==> src/rtl/dso_trig_gen_pkg.sv <==
// Shared encodings for the DSO trigger generator.
// Mode, FSM state and slope constants plus small mode helpers.
package dso_pkg;

  typedef logic [1:0] trig_mode_t;
  typedef logic [1:0] trig_state_t;

  localparam trig_mode_t TM_NORMAL = 2'b00;
  localparam trig_mode_t TM_AUTO   = 2'b01;
  localparam trig_mode_t TM_SINGLE = 2'b10;

  localparam trig_state_t ST_IDLE    = 2'b00;
  localparam trig_state_t ST_SEEK    = 2'b01;
  localparam trig_state_t ST_HOLDOFF = 2'b10;

  localparam logic SLOPE_RISE = 1'b0;
  localparam logic SLOPE_FALL = 1'b1;

  function automatic logic is_auto(
    input trig_mode_t m
  );
    return m == TM_AUTO;
  endfunction

  function automatic logic is_single(
    input trig_mode_t m
  );
    return m == TM_SINGLE;
  endfunction

endpackage

==> src/rtl/dso_trig_gen_if.sv <==
// Sample, config and trigger-output bundle of the trigger generator.
// master drives samples/config, slave is the trigger block.
interface dso_trig_gen_if #(
  parameter int DW     = 8,
  parameter int HOLD_W = 16
);

  logic [DW-1:0]     adc_data;
  logic [DW-1:0]     trig_level;
  logic [DW-1:0]     trig_hyst;
  logic              trig_slope;
  logic [1:0]        trig_mode;
  logic [HOLD_W-1:0] holdoff;
  logic              arm;
  logic              disarm;
  logic              trig_out;
  logic              auto_fired;
  logic              armed;
  logic [15:0]       trig_cnt;

  modport master (
    output adc_data, trig_level, trig_hyst,
    output trig_slope, trig_mode, holdoff,
    output arm, disarm,
    input  trig_out, auto_fired, armed, trig_cnt
  );

  modport slave (
    input  adc_data, trig_level, trig_hyst,
    input  trig_slope, trig_mode, holdoff,
    input  arm, disarm,
    output trig_out, auto_fired, armed, trig_cnt
  );

endinterface

==> src/rtl/dso_trig_gen_cmp.sv <==
// Sample register and level/hysteresis comparator.
// pre_o arms the edge, fire_o completes it once the level is crossed.
module dso_trig_cmp
  import dso_pkg::*;
#(
  parameter int DW = 8
) (
  input  logic          clk_cnt,
  input  logic          rst,
  input  logic [DW-1:0] sample_i,
  input  logic [DW-1:0] level_i,
  input  logic [DW-1:0] hyst_i,
  input  logic          slope_i,
  input  logic          pre_q_i,
  output logic          pre_o,
  output logic          fire_o
);

  logic [DW-1:0] s_q;

  always_ff @(posedge clk_cnt) begin
    if (rst) s_q <= '0;
    else     s_q <= sample_i;
  end

  // One extra bit keeps the differences from wrapping.
  logic [DW:0] s_x;
  logic [DW:0] l_x;
  logic [DW:0] h_x;
  logic [DW:0] d_rise;
  logic [DW:0] d_fall;
  logic        pre_rise;
  logic        pre_fall;

  assign s_x    = {1'b0, s_q};
  assign l_x    = {1'b0, level_i};
  assign h_x    = {1'b0, hyst_i};
  assign d_rise = l_x - s_x;
  assign d_fall = s_x - l_x;

  assign pre_rise = (s_x < l_x) && (d_rise >= h_x);
  assign pre_fall = (s_x > l_x) && (d_fall >= h_x);

  assign pre_o = (slope_i == SLOPE_FALL) ? pre_fall
                                         : pre_rise;

  assign fire_o = pre_q_i &&
    ((slope_i == SLOPE_FALL) ? (s_x <= l_x)
                             : (s_x >= l_x));

endmodule

==> src/rtl/dso_trig_gen.sv <==
// DSO trigger generator: config latch, SEEK/HOLDOFF FSM,
// auto timeout and trigger counter on the sample clock.
module dso_trig_gen
  import dso_pkg::*;
#(
  parameter int DW           = 8,
  parameter int HOLD_W       = 16,
  parameter int AUTO_TIMEOUT = 100000
) (
  input  logic          clk_cnt,
  input  logic          rst,
  dso_trig_gen_if.slave bus
);

  localparam int TW =
    (AUTO_TIMEOUT > 1) ? $clog2(AUTO_TIMEOUT) : 1;
  localparam logic [TW-1:0] TMAX = TW'(AUTO_TIMEOUT - 1);

  trig_state_t       state_q, state_d;
  logic              pre_q, pre_d;
  logic [TW-1:0]     tcnt_q, tcnt_d;
  logic [HOLD_W-1:0] hcnt_q, hcnt_d;
  logic              trig_q, trig_d;
  logic              auto_q, auto_d;
  logic [15:0]       cnt_q, cnt_d;
  logic [DW-1:0]     lvl_q, lvl_d;
  logic [DW-1:0]     hyst_q, hyst_d;
  logic              slope_q, slope_d;
  trig_mode_t        mode_q, mode_d;
  logic [HOLD_W-1:0] hold_q, hold_d;

  logic pre;
  logic fire;
  logic tmo;

  dso_trig_cmp #(
    .DW (DW)
  ) u_cmp (
    .clk_cnt  (clk_cnt),
    .rst      (rst),
    .sample_i (bus.adc_data),
    .level_i  (lvl_q),
    .hyst_i   (hyst_q),
    .slope_i  (slope_q),
    .pre_q_i  (pre_q),
    .pre_o    (pre),
    .fire_o   (fire)
  );

  assign tmo = (tcnt_q == TMAX);

  logic st_idle;
  logic st_seek;
  logic st_hold;

  assign st_idle = !bus.disarm && (state_q == ST_IDLE);
  assign st_seek = !bus.disarm && (state_q == ST_SEEK);
  assign st_hold = !bus.disarm && (state_q == ST_HOLDOFF);

  always_comb begin
    state_d = state_q;
    pre_d   = pre_q;
    tcnt_d  = tcnt_q;
    hcnt_d  = hcnt_q;
    trig_d  = 1'b0;
    auto_d  = 1'b0;
    lvl_d   = lvl_q;
    hyst_d  = hyst_q;
    slope_d = slope_q;
    mode_d  = mode_q;
    hold_d  = hold_q;

    unique case (1'b1)
      st_idle: begin
        if (bus.arm) begin
          lvl_d   = bus.trig_level;
          hyst_d  = bus.trig_hyst;
          slope_d = bus.trig_slope;
          mode_d  = bus.trig_mode;
          hold_d  = bus.holdoff;
          pre_d   = 1'b0;
          tcnt_d  = '0;
          state_d = ST_SEEK;
        end
      end
      st_seek: begin
        if (fire || (is_auto(mode_q) && tmo)) begin
          trig_d = 1'b1;
          // A level crossing wins over a simultaneous timeout.
          auto_d = !fire;
          pre_d  = 1'b0;
          if (is_single(mode_q)) begin
            state_d = ST_IDLE;
          end else begin
            state_d = ST_HOLDOFF;
            hcnt_d  = hold_q;
          end
        end else begin
          if (pre) pre_d = 1'b1;
          if (!tmo) tcnt_d = tcnt_q + 1'b1;
        end
      end
      st_hold: begin
        if (hcnt_q == '0) begin
          state_d = ST_SEEK;
          pre_d   = 1'b0;
          tcnt_d  = '0;
        end else begin
          hcnt_d = hcnt_q - 1'b1;
        end
      end
      default: begin
        state_d = ST_IDLE;
      end
    endcase

    cnt_d = cnt_q + {15'd0, trig_d};
  end

  always_ff @(posedge clk_cnt) begin
    if (rst) begin
      state_q <= ST_IDLE;
      pre_q   <= 1'b0;
      tcnt_q  <= '0;
      hcnt_q  <= '0;
      trig_q  <= 1'b0;
      auto_q  <= 1'b0;
      cnt_q   <= '0;
      lvl_q   <= '0;
      hyst_q  <= '0;
      slope_q <= SLOPE_RISE;
      mode_q  <= TM_NORMAL;
      hold_q  <= '0;
    end else begin
      state_q <= state_d;
      pre_q   <= pre_d;
      tcnt_q  <= tcnt_d;
      hcnt_q  <= hcnt_d;
      trig_q  <= trig_d;
      auto_q  <= auto_d;
      cnt_q   <= cnt_d;
      lvl_q   <= lvl_d;
      hyst_q  <= hyst_d;
      slope_q <= slope_d;
      mode_q  <= mode_d;
      hold_q  <= hold_d;
    end
  end

  assign bus.trig_out   = trig_q;
  assign bus.auto_fired = auto_q;
  assign bus.armed      = (state_q == ST_SEEK);
  assign bus.trig_cnt   = cnt_q;

endmodule

==> src/flat_wrapper.sv <==
// flat-port wrapper written by rule: the top's interface ports become plain ports
module dso_trig_gen_flat import dso_pkg::*;
#(
  parameter int DW           = 8,
  parameter int HOLD_W       = 16,
  parameter int AUTO_TIMEOUT = 100000
)
  (clk_cnt, rst, bus_adc_data, bus_trig_level, bus_trig_hyst, bus_trig_slope, bus_trig_mode, bus_holdoff, bus_arm, bus_disarm, bus_trig_out, bus_auto_fired, bus_armed, bus_trig_cnt);
  dso_trig_gen_if #(.DW(DW), .HOLD_W(HOLD_W)) bus_i ();
  input  logic clk_cnt;
  input  logic rst;
  input wire logic [$bits(bus_i.adc_data)-1:0] bus_adc_data;
  input wire logic [$bits(bus_i.trig_level)-1:0] bus_trig_level;
  input wire logic [$bits(bus_i.trig_hyst)-1:0] bus_trig_hyst;
  input wire logic [$bits(bus_i.trig_slope)-1:0] bus_trig_slope;
  input wire logic [$bits(bus_i.trig_mode)-1:0] bus_trig_mode;
  input wire logic [$bits(bus_i.holdoff)-1:0] bus_holdoff;
  input wire logic [$bits(bus_i.arm)-1:0] bus_arm;
  input wire logic [$bits(bus_i.disarm)-1:0] bus_disarm;
  output wire logic [$bits(bus_i.trig_out)-1:0] bus_trig_out;
  output wire logic [$bits(bus_i.auto_fired)-1:0] bus_auto_fired;
  output wire logic [$bits(bus_i.armed)-1:0] bus_armed;
  output wire logic [$bits(bus_i.trig_cnt)-1:0] bus_trig_cnt;
  assign bus_i.adc_data = bus_adc_data;
  assign bus_i.trig_level = bus_trig_level;
  assign bus_i.trig_hyst = bus_trig_hyst;
  assign bus_i.trig_slope = bus_trig_slope;
  assign bus_i.trig_mode = bus_trig_mode;
  assign bus_i.holdoff = bus_holdoff;
  assign bus_i.arm = bus_arm;
  assign bus_i.disarm = bus_disarm;
  assign bus_trig_out = bus_i.trig_out;
  assign bus_auto_fired = bus_i.auto_fired;
  assign bus_armed = bus_i.armed;
  assign bus_trig_cnt = bus_i.trig_cnt;
  dso_trig_gen #(.DW(DW), .HOLD_W(HOLD_W), .AUTO_TIMEOUT(AUTO_TIMEOUT)) u_core (.clk_cnt(clk_cnt), .rst(rst), .bus(bus_i));
endmodule
==> config.mk <==
export PLATFORM = ihp-sg13g2
export DESIGN_NAME = dso_trig_gen_flat
export DESIGN_NICKNAME = d
export VERILOG_FILES = /design/src/rtl/dso_trig_gen_pkg.sv /design/src/rtl/dso_trig_gen_if.sv /design/src/rtl/dso_trig_gen_cmp.sv /design/src/rtl/dso_trig_gen.sv /design/src/flat_wrapper.sv
export SDC_FILE = /design/constraint.sdc
export NUM_CORES = 1
export LEC_CHECK = 0
export BUFFER_PORTS_ARGS = -buffer_cell sg13g2_buf_1
export CAP_MARGIN = 15
export CELL_PAD_IN_SITES_DETAIL_PLACEMENT = 0
export CELL_PAD_IN_SITES_GLOBAL_PLACEMENT = 1
export CORE_UTILIZATION = 47
export CTS_CLUSTER_DIAMETER = 50
export DETAILED_ROUTE_END_ITERATION = 16
export GPL_TIMING_DRIVEN = 0
export PLACE_DENSITY_LB_ADDON = 0.3
export SLEW_MARGIN = 0
export SYNTH_ARGS = -nofsm -noshare
export SYNTH_HDL_FRONTEND = slang
export SYNTH_HIERARCHICAL = 1
export SYNTH_SLANG_ARGS = --single-unit
==> constraint.sdc <==
create_clock -name clk_cnt -period 2.35 [get_ports clk_cnt]
set_clock_uncertainty 0.05 [all_clocks]
set_input_delay 0.705 -clock clk_cnt [delete_from_list [all_inputs] [get_ports clk_cnt]]
set_output_delay 0.705 -clock clk_cnt [all_outputs]
set_load 0.02 [all_outputs]
==> reports/metrics.cfg, run 1 <==
[final_layout]
finalNetCount = 1070
syn_to_final_growth_pct = 25.66
final_cell_count_no_fill = 1036
final_area_um2 = 14060
nFillCells = 1309
antenna_cells = 0
drive_gt1_share_pct = 7.625

[timing]
drv_fanout = 1
setup_viol = 1
hold_slack_ns = 0.2338
tightest_slew_ns = 0.3401
slew_headroom_pct = 86.43
fin_setup_tns_ns = -0.01099
fin_ws_ns = -0.01099
post-route-period-util_pct = 100.5
finalMaxSlewViolations = 0
layout_min_cycle_time_ns = 2.361
final_hold_viol_count = 0
grt_setup_unrepaired = true
fmax_mhz = 423.6

[detailed_routing]
drt_wl_total_mm = 24.56
drc = 0
vias = 6070
ant_nets = 0
wl_metal2_mm = 13.41
dr_wl_metal4_um = 954
wl_per_cell_um = 23.70
drt-vias-per-instance = 5.859
drt_iter0_markers = 395
drt-pass1-iter-count = 4
wl_metal3_mm = 10.20

[die]
pin_count = 66
start_util_pct = 48.19
die_w_um = 189.3
core_um2 = 23220
fp-row-count = 40
die_area_um2 = 35840
tap_cells = 0
dieHeight_um = 189.3

[clocking]
clock_sinks = 97
htreeDepth = 4
cts.path.max_buffers = 2
clk_pin_slew_ns = 0.03
clk_latency_ns = 0.30
cts_tree = built
cts-root-buf = buf_8
numCtsBuffers = 17

[logic_synthesis]
synth_cells = 770
synth_seq_area_share_pct = 42.46
postSynthAreaPerCell_um2 = 14.53
yosys.area.top_type = dfrbpq_1
synth.distinct_cells = 36
ys_warn_count = 5
syn_area_um2 = 11190
yosys.area.top_type_share_pct = 42.46
ys_ff_latch = 97
yosys-top-cells-area = dfrbpq_1, nand2_1, a21oi_1

[job]
maxCapViolCount = 0

[placed_design]
place.gp.congestion = 0.4779
placed_cell_area_um2 = 12590
portBuffers = 65
dpl.cell_count = 963
hpwl_mm = 18.21

[global_route]
grt_pass1_wl_mm = 37.86
track_usage_pct = 9.128
grt_overflow = 0
antenna_found_initial = 0
grt_max_degree = 17
grt_pass1_vias = 6035

[worst_setup_path]
worstSetupEndpointType = register
cp-start-kind = register
path_max_fanout = 5
cp.arrival_ns = 2.48
path_class = reg -> reg
worstPathRequired_ns = 2.47

[run_status]
status = finished with violations
violations = fanout limit, setup timing

[power]
power.leakage_nw = 636.0
powerDensity_nw_per_um2 = 304.4
ir_worst_vdd_uv = 7890

[min_path]
hp-class = reg -> reg

[power breakdown]
group          internal [mW]  switching [mW]
Clock                   1.04           0.519
Combinational          0.174           0.240
Sequential              2.28          0.0231
[state kept, by name, summed over array words and instances (netlist names)]
register / cells
u_core/u_cmp/s_q: 8
u_core/tcnt_q: 17
u_core/hold_q: 16
u_core/bus.auto_fired: 1
u_core/slope_q: 1
u_core/state_q: 2
u_core/pre_q: 1
u_core/lvl_q: 8
u_core/hcnt_q: 16
u_core/mode_q: 2
u_core/bus.trig_out: 1
u_core/bus.trig_cnt: 16
u_core/hyst_q: 8
[path summary, 6_finish.rpt]
path | from | end | slack, ns | cells after the start
worst max-delay path | u_core/lvl_q[1] | u_core/bus.trig_cnt[12] | -0.01 | 18
worst min-delay path | u_core/pre_q | u_core/pre_q | 0.23 | 2
worst max register to register | u_core/lvl_q[1] | u_core/bus.trig_cnt[12] | -0.01 | 18
worst min register to register | u_core/pre_q | u_core/pre_q | 0.23 | 2
[layout make-up]
class                   count  area (um2)  area share (%)
repair buffers            142        1276           9.070
flip-flops and latches     97        4761           33.85
tie cells                  97       704.0           5.006
inverters                  36       206.8           1.471
clock buffers              17       749.3           5.328
clock inverters            15       81.65          0.5806
multi-input cells         590        5808           41.30
plain buffers              42       477.2           3.393
[critical path: stages (launching register included)]
cell and delay [ns]:
dfrbpq_2 0.19, buf_2 0.09, inv_4 0.04, a221oi_1 0.07
buf_2 0.12, or3_1 0.17, a221oi_1 0.18, o21ai_1 0.14
buf_2 0.11, nor2_2 0.06, nor3_2 0.06, nor3_2 0.17
buf_2 0.14, buf_1 0.11, and2_2 0.14, o21ai_1 0.07
buf_2 0.11, or3_1 0.13, a21oi_1 0.07
[routing by layer]
metal   track usage (%)  share of wire (%)  up-vias
Metal5                0                  0        -
Metal4          0.09961                3.9        0
Metal3            13.87                 42      162
Metal1                -                  -     3181
Metal2            23.65                 55     2727
[cell usage after synthesis]
library cell	count
nand2_1	123
dfrbpq_1	97
a21oi_1	93
o21ai_1	55
nor2_1	46
inv_1	36
buf_1	31
nor2b_1	24
a21o_1	23
nand3_1	23
nand4_1	22
nand2b_1	21
and2_1	19
nor3_1	18
nor4_1	16
or3_1	16
xnor2_1	16
a221oi_1	13
a22oi_1	11
xor2_1	10
mux2_1	7
nand3b_1	7
or2_1	6
and4_1	5
buf_8	5
buf_4	4
nor4_2	4
or4_1	4
and3_1	3
buf_2	3
a21oi_2	2
buf_16	2
tiehi	2
nand2b_2	1
nor2_2	1
nor2b_2	1
[cell families (layout without fill, tap and decap cells)]
kind of cell | count (synthesis) | count (layout) | share of synthesized area, %
flip-flops | 97 | 97 | 42.46
AND/OR/NAND/NOR | 360 | 360 | 28.89
AO/OA/AOI/OAI | 197 | 197 | 17.62
buffers and inverters | 81 | 252 | 6.388
multiplexers | 7 | 7 | 1.135
XOR/XNOR | 26 | 26 | 3.372
other | 2 | 97 | 0.1297
[placed cells by master (no fill, tap or decap), types with 6 or more instances in the layout]
master / synthesis / final
xnor2_1: 16 / 16
nand3b_1: 7 / 7
nor2b_1: 24 / 23
or3_1: 16 / 16
nand3_1: 23 / 23
dfrbpq_1: 97 / 92
tiehi: 2 / 97
xor2_1: 10 / 10
nand2b_1: 21 / 20
nor4_2: 4 / 6
nor2_2: 1 / 6
buf_16: 2 / 23
buf_2: 3 / 9
nor2_1: 46 / 41
o21ai_1: 55 / 55
nor4_1: 16 / 14
and2_1: 19 / 17
nand2_1: 123 / 122
buf_8: 5 / 7
inv_1: 36 / 49
a21oi_1: 93 / 88
mux2_1: 7 / 7
a221oi_1: 13 / 13
or2_1: 6 / 6
a21o_1: 23 / 23
a21oi_2: 2 / 7
a22oi_1: 11 / 11
nor3_1: 18 / 16
nand4_1: 22 / 22
buf_1: 31 / 157
[per-stage QoR]
stage | setup slack (ns) | utilization (%) | power (mW)
floorplan | 0.2684 | - | 2.576
global placement | -0.4022 | 53.19 | 2.669
detailed placement | -0.7874 | 54.22 | 2.687
CTS | 0.004088 | 58.77 | 4.276
global route | -0.1472 | 60.55 | 4.423
finish | -0.01099 | 60.55 | 4.280
[what timing repair did]
item	4_1_cts	5_1_grt
hold buffers	0	0
setup buffers	18	27
pin swaps	10	22
setup endpoints to repair	53	47
gates resized for setup	22	37
Power figures use the tool's default switching activity.
==> inputs of run 2 (changes only) <==
Settings changed: CORE_UTILIZATION 47 to 48, CTS_BUF_LIST from default to sg13g2_buf_2 sg13g2_buf_4 sg13g2_buf_8, SKIP_CTS_REPAIR_TIMING from default to 1.
Clock period 2.35 ns to 2.34 ns, I/O delays scaled along.
==> run 2 against run 1 <==
- worst setup slack better by 0.065 ns
- sequential cell count stayed put
- combinational power is 1% higher
- core utilization is 0.61 points lower
- register-to-register slack better by 0.06 ns
- sequential share of layout area is 0.67 points higher
- critical path depth is 1 lower
- largest power group unchanged
- the run ends with fanout limit unresolved
- final cell count hardly changed
==> reports/metrics.cfg, run 2 (synthesis gave the netlist of run 1 again) <==
[timing]
fin_ws_ns = 0.05362  ; +0.06462 ns
finalMaxSlewViolations = 0  ; unchanged
drv_fanout = 1  ; unchanged
setup_viol = 0  ; -1
fmax_mhz = 437.4  ; +3.3%
final_hold_viol_count = 0  ; unchanged
slew_headroom_pct = 87.72  ; +1.3 points
layout_min_cycle_time_ns = 2.286  ; -0.07462 ns
post-route-period-util_pct = 97.71  ; -2.8 points
tightest_slew_ns = 0.3080  ; -0.03214 ns
grt_setup_unrepaired = true

[detailed_routing]
vias = 6035  ; -0.58%
drt-pass1-iter-count = 6  ; +2
ant_nets = 0  ; unchanged
wl_per_cell_um = 22.99  ; -3.0%
drc = 0  ; unchanged
drt_iter0_markers = 311  ; -21%
drt-vias-per-instance = 5.831  ; -0.48%
drt_wl_total_mm = 23.80  ; -3.1%

[global_route]
track_usage_pct = 8.987  ; -0.14 points
grt_max_degree = 17  ; unchanged
grt_pass1_wl_mm = 37.08  ; -2.1%
grt_overflow = 0  ; unchanged
antenna_found_initial = 0  ; unchanged
grt_pass1_vias = 5932  ; -1.7%

[worst_setup_path]
path_max_fanout = 6  ; +1
path_class = reg -> reg
cp_slowest_stage_delay_ns = 0.21  ; +0.02 ns
r2r-end = u_core/hcnt_q[0]
worstPathRequired_ns = 2.38  ; -0.09 ns
reg2reg_setup_slack_ns = 0.05  ; +0.06 ns
worstSetupEndpointType = register
cp.arrival_ns = 2.32  ; -0.16 ns
slowest_stage = dfrbpq_2
cp-start-kind = register
path_cells = nand2b_2 -> a221oi_1 -> buf_2 -> buf_1 -> or4_1 -> nand4_1 -> o21ai_1 -> a21oi_1 -> nor3_2 -> nor3_2 -> buf_2 -> nor2_2 -> a22oi_1 -> buf_8 -> buf_16 -> buf_1 -> a221oi_1
reg2regPathDepth = 17  ; -1
reg2reg_from = u_core/u_cmp/s_q[0]

[run_status]
status = finished with violations
violations = fanout limit

[placed_design]
dpl.cell_count = 963  ; unchanged
hpwl_mm = 18.05  ; -0.90%
portBuffers = 65  ; unchanged
pre_cts_ws_ns = -0.7587  ; +0.02870 ns
place.gp.congestion = 0.4933  ; +3.2%

[die]
dieHeight_um = 187.7  ; -0.86%
core_um2 = 23010  ; -0.94%
start_util_pct = 48.64  ; +0.46 points
die_area_um2 = 35230  ; -1.7%
pin_count = 66  ; unchanged
tap_cells = 0  ; unchanged
die_w_um = 187.7  ; -0.86%
fp-row-count = 40  ; unchanged

[clocking]
cts_tree = built
clk_latency_ns = 0.23  ; -0.07 ns
cts.path.max_buffers = 2  ; unchanged
clk_pin_slew_ns = 0.03  ; about the same
clock_sinks = 97  ; unchanged
cts-root-buf = buf_8
htreeDepth = 4  ; unchanged
numCtsBuffers = 17  ; unchanged

[job]
maxCapViolCount = 0  ; unchanged

[final_layout]
syn_to_final_growth_pct = 23.23
largest_register = u_core/tcnt_q
final_common_cell = buf_1
antenna_cells = 0  ; unchanged
drive_gt1_share_pct = 7.633  ; about the same
finalNetCount = 1069  ; -0.093%
final_cell_count_no_fill = 1035  ; -0.097%
final_cell_mix = buf_1, nand2_1, tiehi, dfrbpq_1, a21oi_1
largest_reg_flops = 17  ; unchanged

[power]
powerDensity_nw_per_um2 = 270.5  ; -11%
intPower_mw = 3.023  ; -14%
seq_power_share_pct = 62.1  ; +8.2 points
ir_worst_vdd_uv = 7929  ; +0.49%
combPwrFrac_pct = 11.2  ; +1.5 points
p_clk_share_pct = 26.7  ; -9.7 points
p_sw_mw = 0.7066  ; -9.7%
power.leakage_nw = 633.4  ; -0.40%
sw_frac_of_total_pct = 18.94  ; +0.66 points

[min_path]
hold_end = u_core/pre_q
hp-class = reg -> reg
min-delay-start = u_core/pre_q
hold_depth = 2  ; unchanged

[run 2: cell count changes in the layout (fill, tap and decap cells not counted), moves of 2 or more]
cell,delta
and2_1,+2
and2_2,-2
buf_1,-4
buf_16,-14
buf_8,+17
inv_4,-2
[run 2: area by class of cell]
cell class	count	area (um2)
Inverter	36	208.7
Tie cell	97	704.0
Timing Repair Buffer	139	1319
Buffer	44	518.9
Multi-Input combinational cell	590	5797
Sequential cell	97	4761
Fill cell	1304	9215
Clock inverter	15	81.65
Clock buffer	17	401.0
[run 2: power groups by stage]
stage | clock network [mW] | registers (mW) | logic (mW)
after floorplan | 0 | 2.33 | 0.257
after global placement | 0 | 2.34 | 0.346
after detailed placement | 0 | 2.34 | 0.362
after CTS | 1.02 | 2.31 | 0.364
after global routing | 1.08 | 2.32 | 0.465
final | 0.995 | 2.32 | 0.419
[run 2: how the worst max path moves through the flow]
stage	startpoint	endpoint	slack (ns)	cells past startpoint
finish	u_core/u_cmp/s_q[0]	u_core/hcnt_q[0]	0.05	17
global route	u_core/u_cmp/s_q[0]	u_core/hcnt_q[10]	-0.09	16
CTS	u_core/lvl_q[1]	u_core/tcnt_q[8]	-0.77	18
detailed placement	u_core/lvl_q[1]	u_core/tcnt_q[8]	-0.76	18
global placement	u_core/u_cmp/s_q[0]	u_core/bus.trig_cnt[7]	-0.35	13
floorplan	u_core/lvl_q[1]	u_core/bus.trig_cnt[7]	0.26	14
[run 2: layer usage]
layer | wire, um | track usage, % | up-vias
Metal5 | 0 | 0 | -
Metal4 | 1093 | 0.4286 | 0
Metal3 | 10350 | 14.31 | 150
Metal2 | 12350 | 22.11 | 2707
Metal1 | - | - | 3178
[run 2: through the flow]
step                      TNS (ns)  utilization (%)  total power, mW  cell area (um2)  hold WS (ns)
final                            0            59.94            3.730            13790        0.2385
after global routing       -0.9995            59.94            3.863            13790        0.2490
after CTS                   -27.08            56.83            3.694            13070        0.2385
after detailed placement    -26.64            54.73            2.698            12590        0.2296
after global placement      -12.01            53.69            2.681            12350        0.2286
after floorplan                  0                -            2.587            11880        0.2116
[run 2: worst max-delay path: cells and delay by family (launching register included)]
family / cells / cell delay [ns]
buffers and inverters: 6 / 0.61
and+or+nand+nor: 6 / 0.63
DFF: 1 / 0.21
AOI/OAI and AO/OA: 5 / 0.64
==> inputs of run 3 (changes only) <==
Settings changed: SYNTH_HIERARCHICAL 1 to default.
==> run 3 against run 2 <==
- the run still ends with fanout limit unresolved
- total power shrank 2.2%
- sequential share of layout area grew 3.3 points
- non-clock buffer count shrank 18
- fmax grew 3.4%
- clock-buffer cell count is the same
- largest cell class unchanged
==> reports/metrics.cfg, run 3 <==
[run_status]
status = finished with violations
violations = fanout limit

[timing]
setup_viol = 0  ; unchanged
hold_slack_ns = 0.2511  ; +0.01264 ns
finalMaxSlewViolations = 0  ; unchanged
final_hold_viol_count = 0  ; unchanged
fmax_mhz = 452.3  ; +3.4%
slew_headroom_pct = 87.60  ; -0.12 points
post-route-period-util_pct = 94.48  ; -3.2 points
drv_fanout = 1  ; unchanged
tightest_slew_ns = 0.3109  ; +0.002924 ns
layout_min_cycle_time_ns = 2.211  ; -0.07556 ns
grt_setup_unrepaired = false

[detailed_routing]
wl_per_cell_um = 21.64  ; -5.9%
vias = 5268  ; -13%
dr_wl_metal4_um = 832  ; -24%
drt-pass1-iter-count = 4  ; -2
highest_layer = Metal5
drt-vias-per-instance = 5.569  ; -4.5%
drt_iter0_markers = 284  ; -8.7%
ant_nets = 0  ; unchanged
wl_metal3_mm = 8.437  ; -18%
drc = 0  ; unchanged
drt_wl_total_mm = 20.48  ; -14%
wl_metal2_mm = 11.19  ; -9.4%

[logic_synthesis]
synth_seq_area_share_pct = 45.55  ; +3.1 points
postSynthAreaPerCell_um2 = 14.99  ; +3.1%
synth.distinct_cells = 40  ; +11%
yosys-top-cells-area = dfrbpq_1, nand2_1, nor2_1
synth.top_cells.by_count = nand2_1, dfrbpq_1, nor2_1
synth_cells = 696  ; -9.6%
yosys.area.top_type = dfrbpq_1
synthFlopType = dfrbpq_1
ys_ff_latch = 97  ; unchanged
syn_area_um2 = 10430  ; -6.8%
synth_simple_gate_area_share_pct = 27.05  ; -1.8 points
synth-compound-area-share_pct = 13.16  ; -4.5 points
yosys.area.top_type_share_pct = 45.55  ; +3.1 points
synth_comb_area_leader = simple AND/OR/NAND/NOR gates
synth_xor_xnor_area_share_pct = 6.679  ; +3.3 points
ys_warn_count = 1  ; -4
yosysMostFrequentCell = nand2_1
synthMuxAreaShare_pct = 1.739  ; +0.60 points

[clocking]
clock_sinks = 97  ; unchanged
clk_latency_ns = 0.24  ; about the same
numCtsBuffers = 17  ; unchanged
cts-root-buf = buf_8
clk_pin_slew_ns = 0.03  ; about the same
cts.path.max_buffers = 2  ; unchanged
htreeDepth = 4  ; unchanged
cts_tree = built

[power]
power.leakage_nw = 580.6  ; -8.3%
ir_worst_vdd_uv = 5877  ; -26%
powerDensity_nw_per_um2 = 289.9  ; +7.2%

[worst_setup_path]
reg2reg_setup_slack_ns = 0.13  ; +0.08 ns
setup.worst_path.start = u_core.lvl_q[1]
path_max_fanout = 8  ; +2
cp-start-kind = register
cp.arrival_ns = 2.28  ; -0.04 ns
worstSetupEndpointType = register
r2r-end = u_core.tcnt_q[16]
path_class = reg -> reg
reg2reg_from = u_core.lvl_q[1]
reg2regPathDepth = 17  ; unchanged
worstPathRequired_ns = 2.40  ; +0.02 ns

[global_route]
antenna_found_initial = 0  ; unchanged
track_usage_pct = 8.472  ; -0.51 points
grt_overflow = 0  ; unchanged
grt_max_degree = 17  ; unchanged
grt_pass1_wl_mm = 32.64  ; -12%
grt_pass1_vias = 5204  ; -12%

[final_layout]
final_util_pct = 59.65  ; -0.30 points
final_cell_mix = buf_1, nand2_1, tiehi, dfrbpq_1, nor2_1
final_common_cell = buf_1
syn_to_final_growth_pct = 20.63
drive_gt1_share_pct = 6.025  ; -1.6 points
largest_register = u_core.tcnt_q
largest_reg_flops = 17  ; unchanged
finalNetCount = 980  ; -8.3%
antenna_cells = 0  ; unchanged

[placed_design]
place.gp.congestion = 0.5120  ; +3.8%
hpwl_mm = 16.21  ; -10%
portBuffers = 65  ; unchanged

[die]
die_area_um2 = 33280  ; -5.5%
fp-row-count = 38  ; -5.0%
core_um2 = 21100  ; -8.3%
pin_count = 66  ; unchanged
start_util_pct = 49.45  ; +0.81 points
die_w_um = 182.4  ; -2.8%
dieHeight_um = 182.4  ; -2.8%
tap_cells = 0  ; unchanged

[min_path]
hold_end = u_core.hold_q[11]
hold_depth = 2  ; unchanged
hp-class = reg -> reg
min-delay-start = u_core.hold_q[11]

[job]
maxCapViolCount = 0  ; unchanged

## run 3: cell types whose count changed in the layout (fill, tap and decap cells not counted), moves of 8 or more
cell and delta:
a21oi_1 -30, nand2_1 -14, or3_1 -14, nor3_1 -9
nor2_1 +39, a22oi_1 +9, a21o_1 -13, buf_16 -8
buf_1 -9, o21ai_1 -16, xor2_1 +19
## run 3: worst max-delay path: stages, from the launching register on
cell      delay [ns]
dfrbpq_1        0.18
buf_2           0.08
buf_4           0.11
inv_1           0.04
a221oi_1        0.09
buf_2           0.13
nor4_2          0.05
o21ai_1         0.14
a221oi_1        0.11
buf_2           0.12
o21ai_1         0.15
and3_1          0.19
buf_8           0.09
buf_4           0.10
and4_2          0.20
nand3_1         0.10
xor2_1          0.12
nor2_2          0.05
## run 3: area by class of cell
type,count,area [um2]
timing repair buffer,122,918.1
fill,1174,8513
sequential,97,4754
clock inverter,15,81.65
tie,97,704.0
multi-input combinational,526,5124
buffer,43,444.5
clock buffer,17,401.0
inverter,29,157.9
## run 3: worst max path at each step
stage | endpoint | slack, ns | cells after the start
after floorplan | u_core.tcnt_q[16] | 0.22 | 13
after global placement | u_core.tcnt_q[16] | -0.09 | 13
after detailed placement | u_core.tcnt_q[16] | -0.29 | 14
after CTS | u_core.tcnt_q[16] | -0.32 | 15
after global routing | u_core.tcnt_q[16] | 0.009 | 14
final | u_core.tcnt_q[16] | 0.13 | 17
## run 3: report_power, final
group | switching, mW | total [mW] | internal, mW
sequential | 0.0170 | 2.30 | 2.29
combinational | 0.214 | 0.360 | 0.146
clock | 0.434 | 0.984 | 0.549
## run 3: logic make-up (layout without fill, tap and decap cells)
| logic type | after synthesis | after routing |
|---|---|---|
| DFF | 97 | 97 |
| and+or+nand+nor | 330 | 330 |
| other | 1 | 97 |
| AOI/OAI and AO/OA | 138 | 138 |
| muxes | 10 | 10 |
| buffers and inverters | 72 | 226 |
| xor gates and xnor gates | 48 | 48 |
## run 3: per-stage QoR
| stage | total power [mW] | std cells | setup WS (ns) | TNS (ns) | cell area [um2] |
|---|---|---|---|---|---|
| CTS | 3.655 | 917 | -0.3177 | -3.116 | 12290 |
| global placement | 2.644 | 857 | -0.09222 | -0.1967 | 11600 |
| global route | 3.792 | 946 | 0.009349 | 0 | 12580 |
| finish | 3.649 | 946 | 0.1292 | 0 | 12580 |
| floorplan | 2.566 | 792 | 0.2166 | 0 | 11130 |
| detailed placement | 2.664 | 885 | -0.2876 | -2.465 | 11800 |
## run 3: layer usage
| layer | global-route usage, % | up-vias |
|---|---|---|
| Metal5 | 0 | - |
| Metal4 | 0.1081 | 2 |
| Metal3 | 12.32 | 138 |
| Metal2 | 22.67 | 2303 |
| Metal1 | - | 2825 |
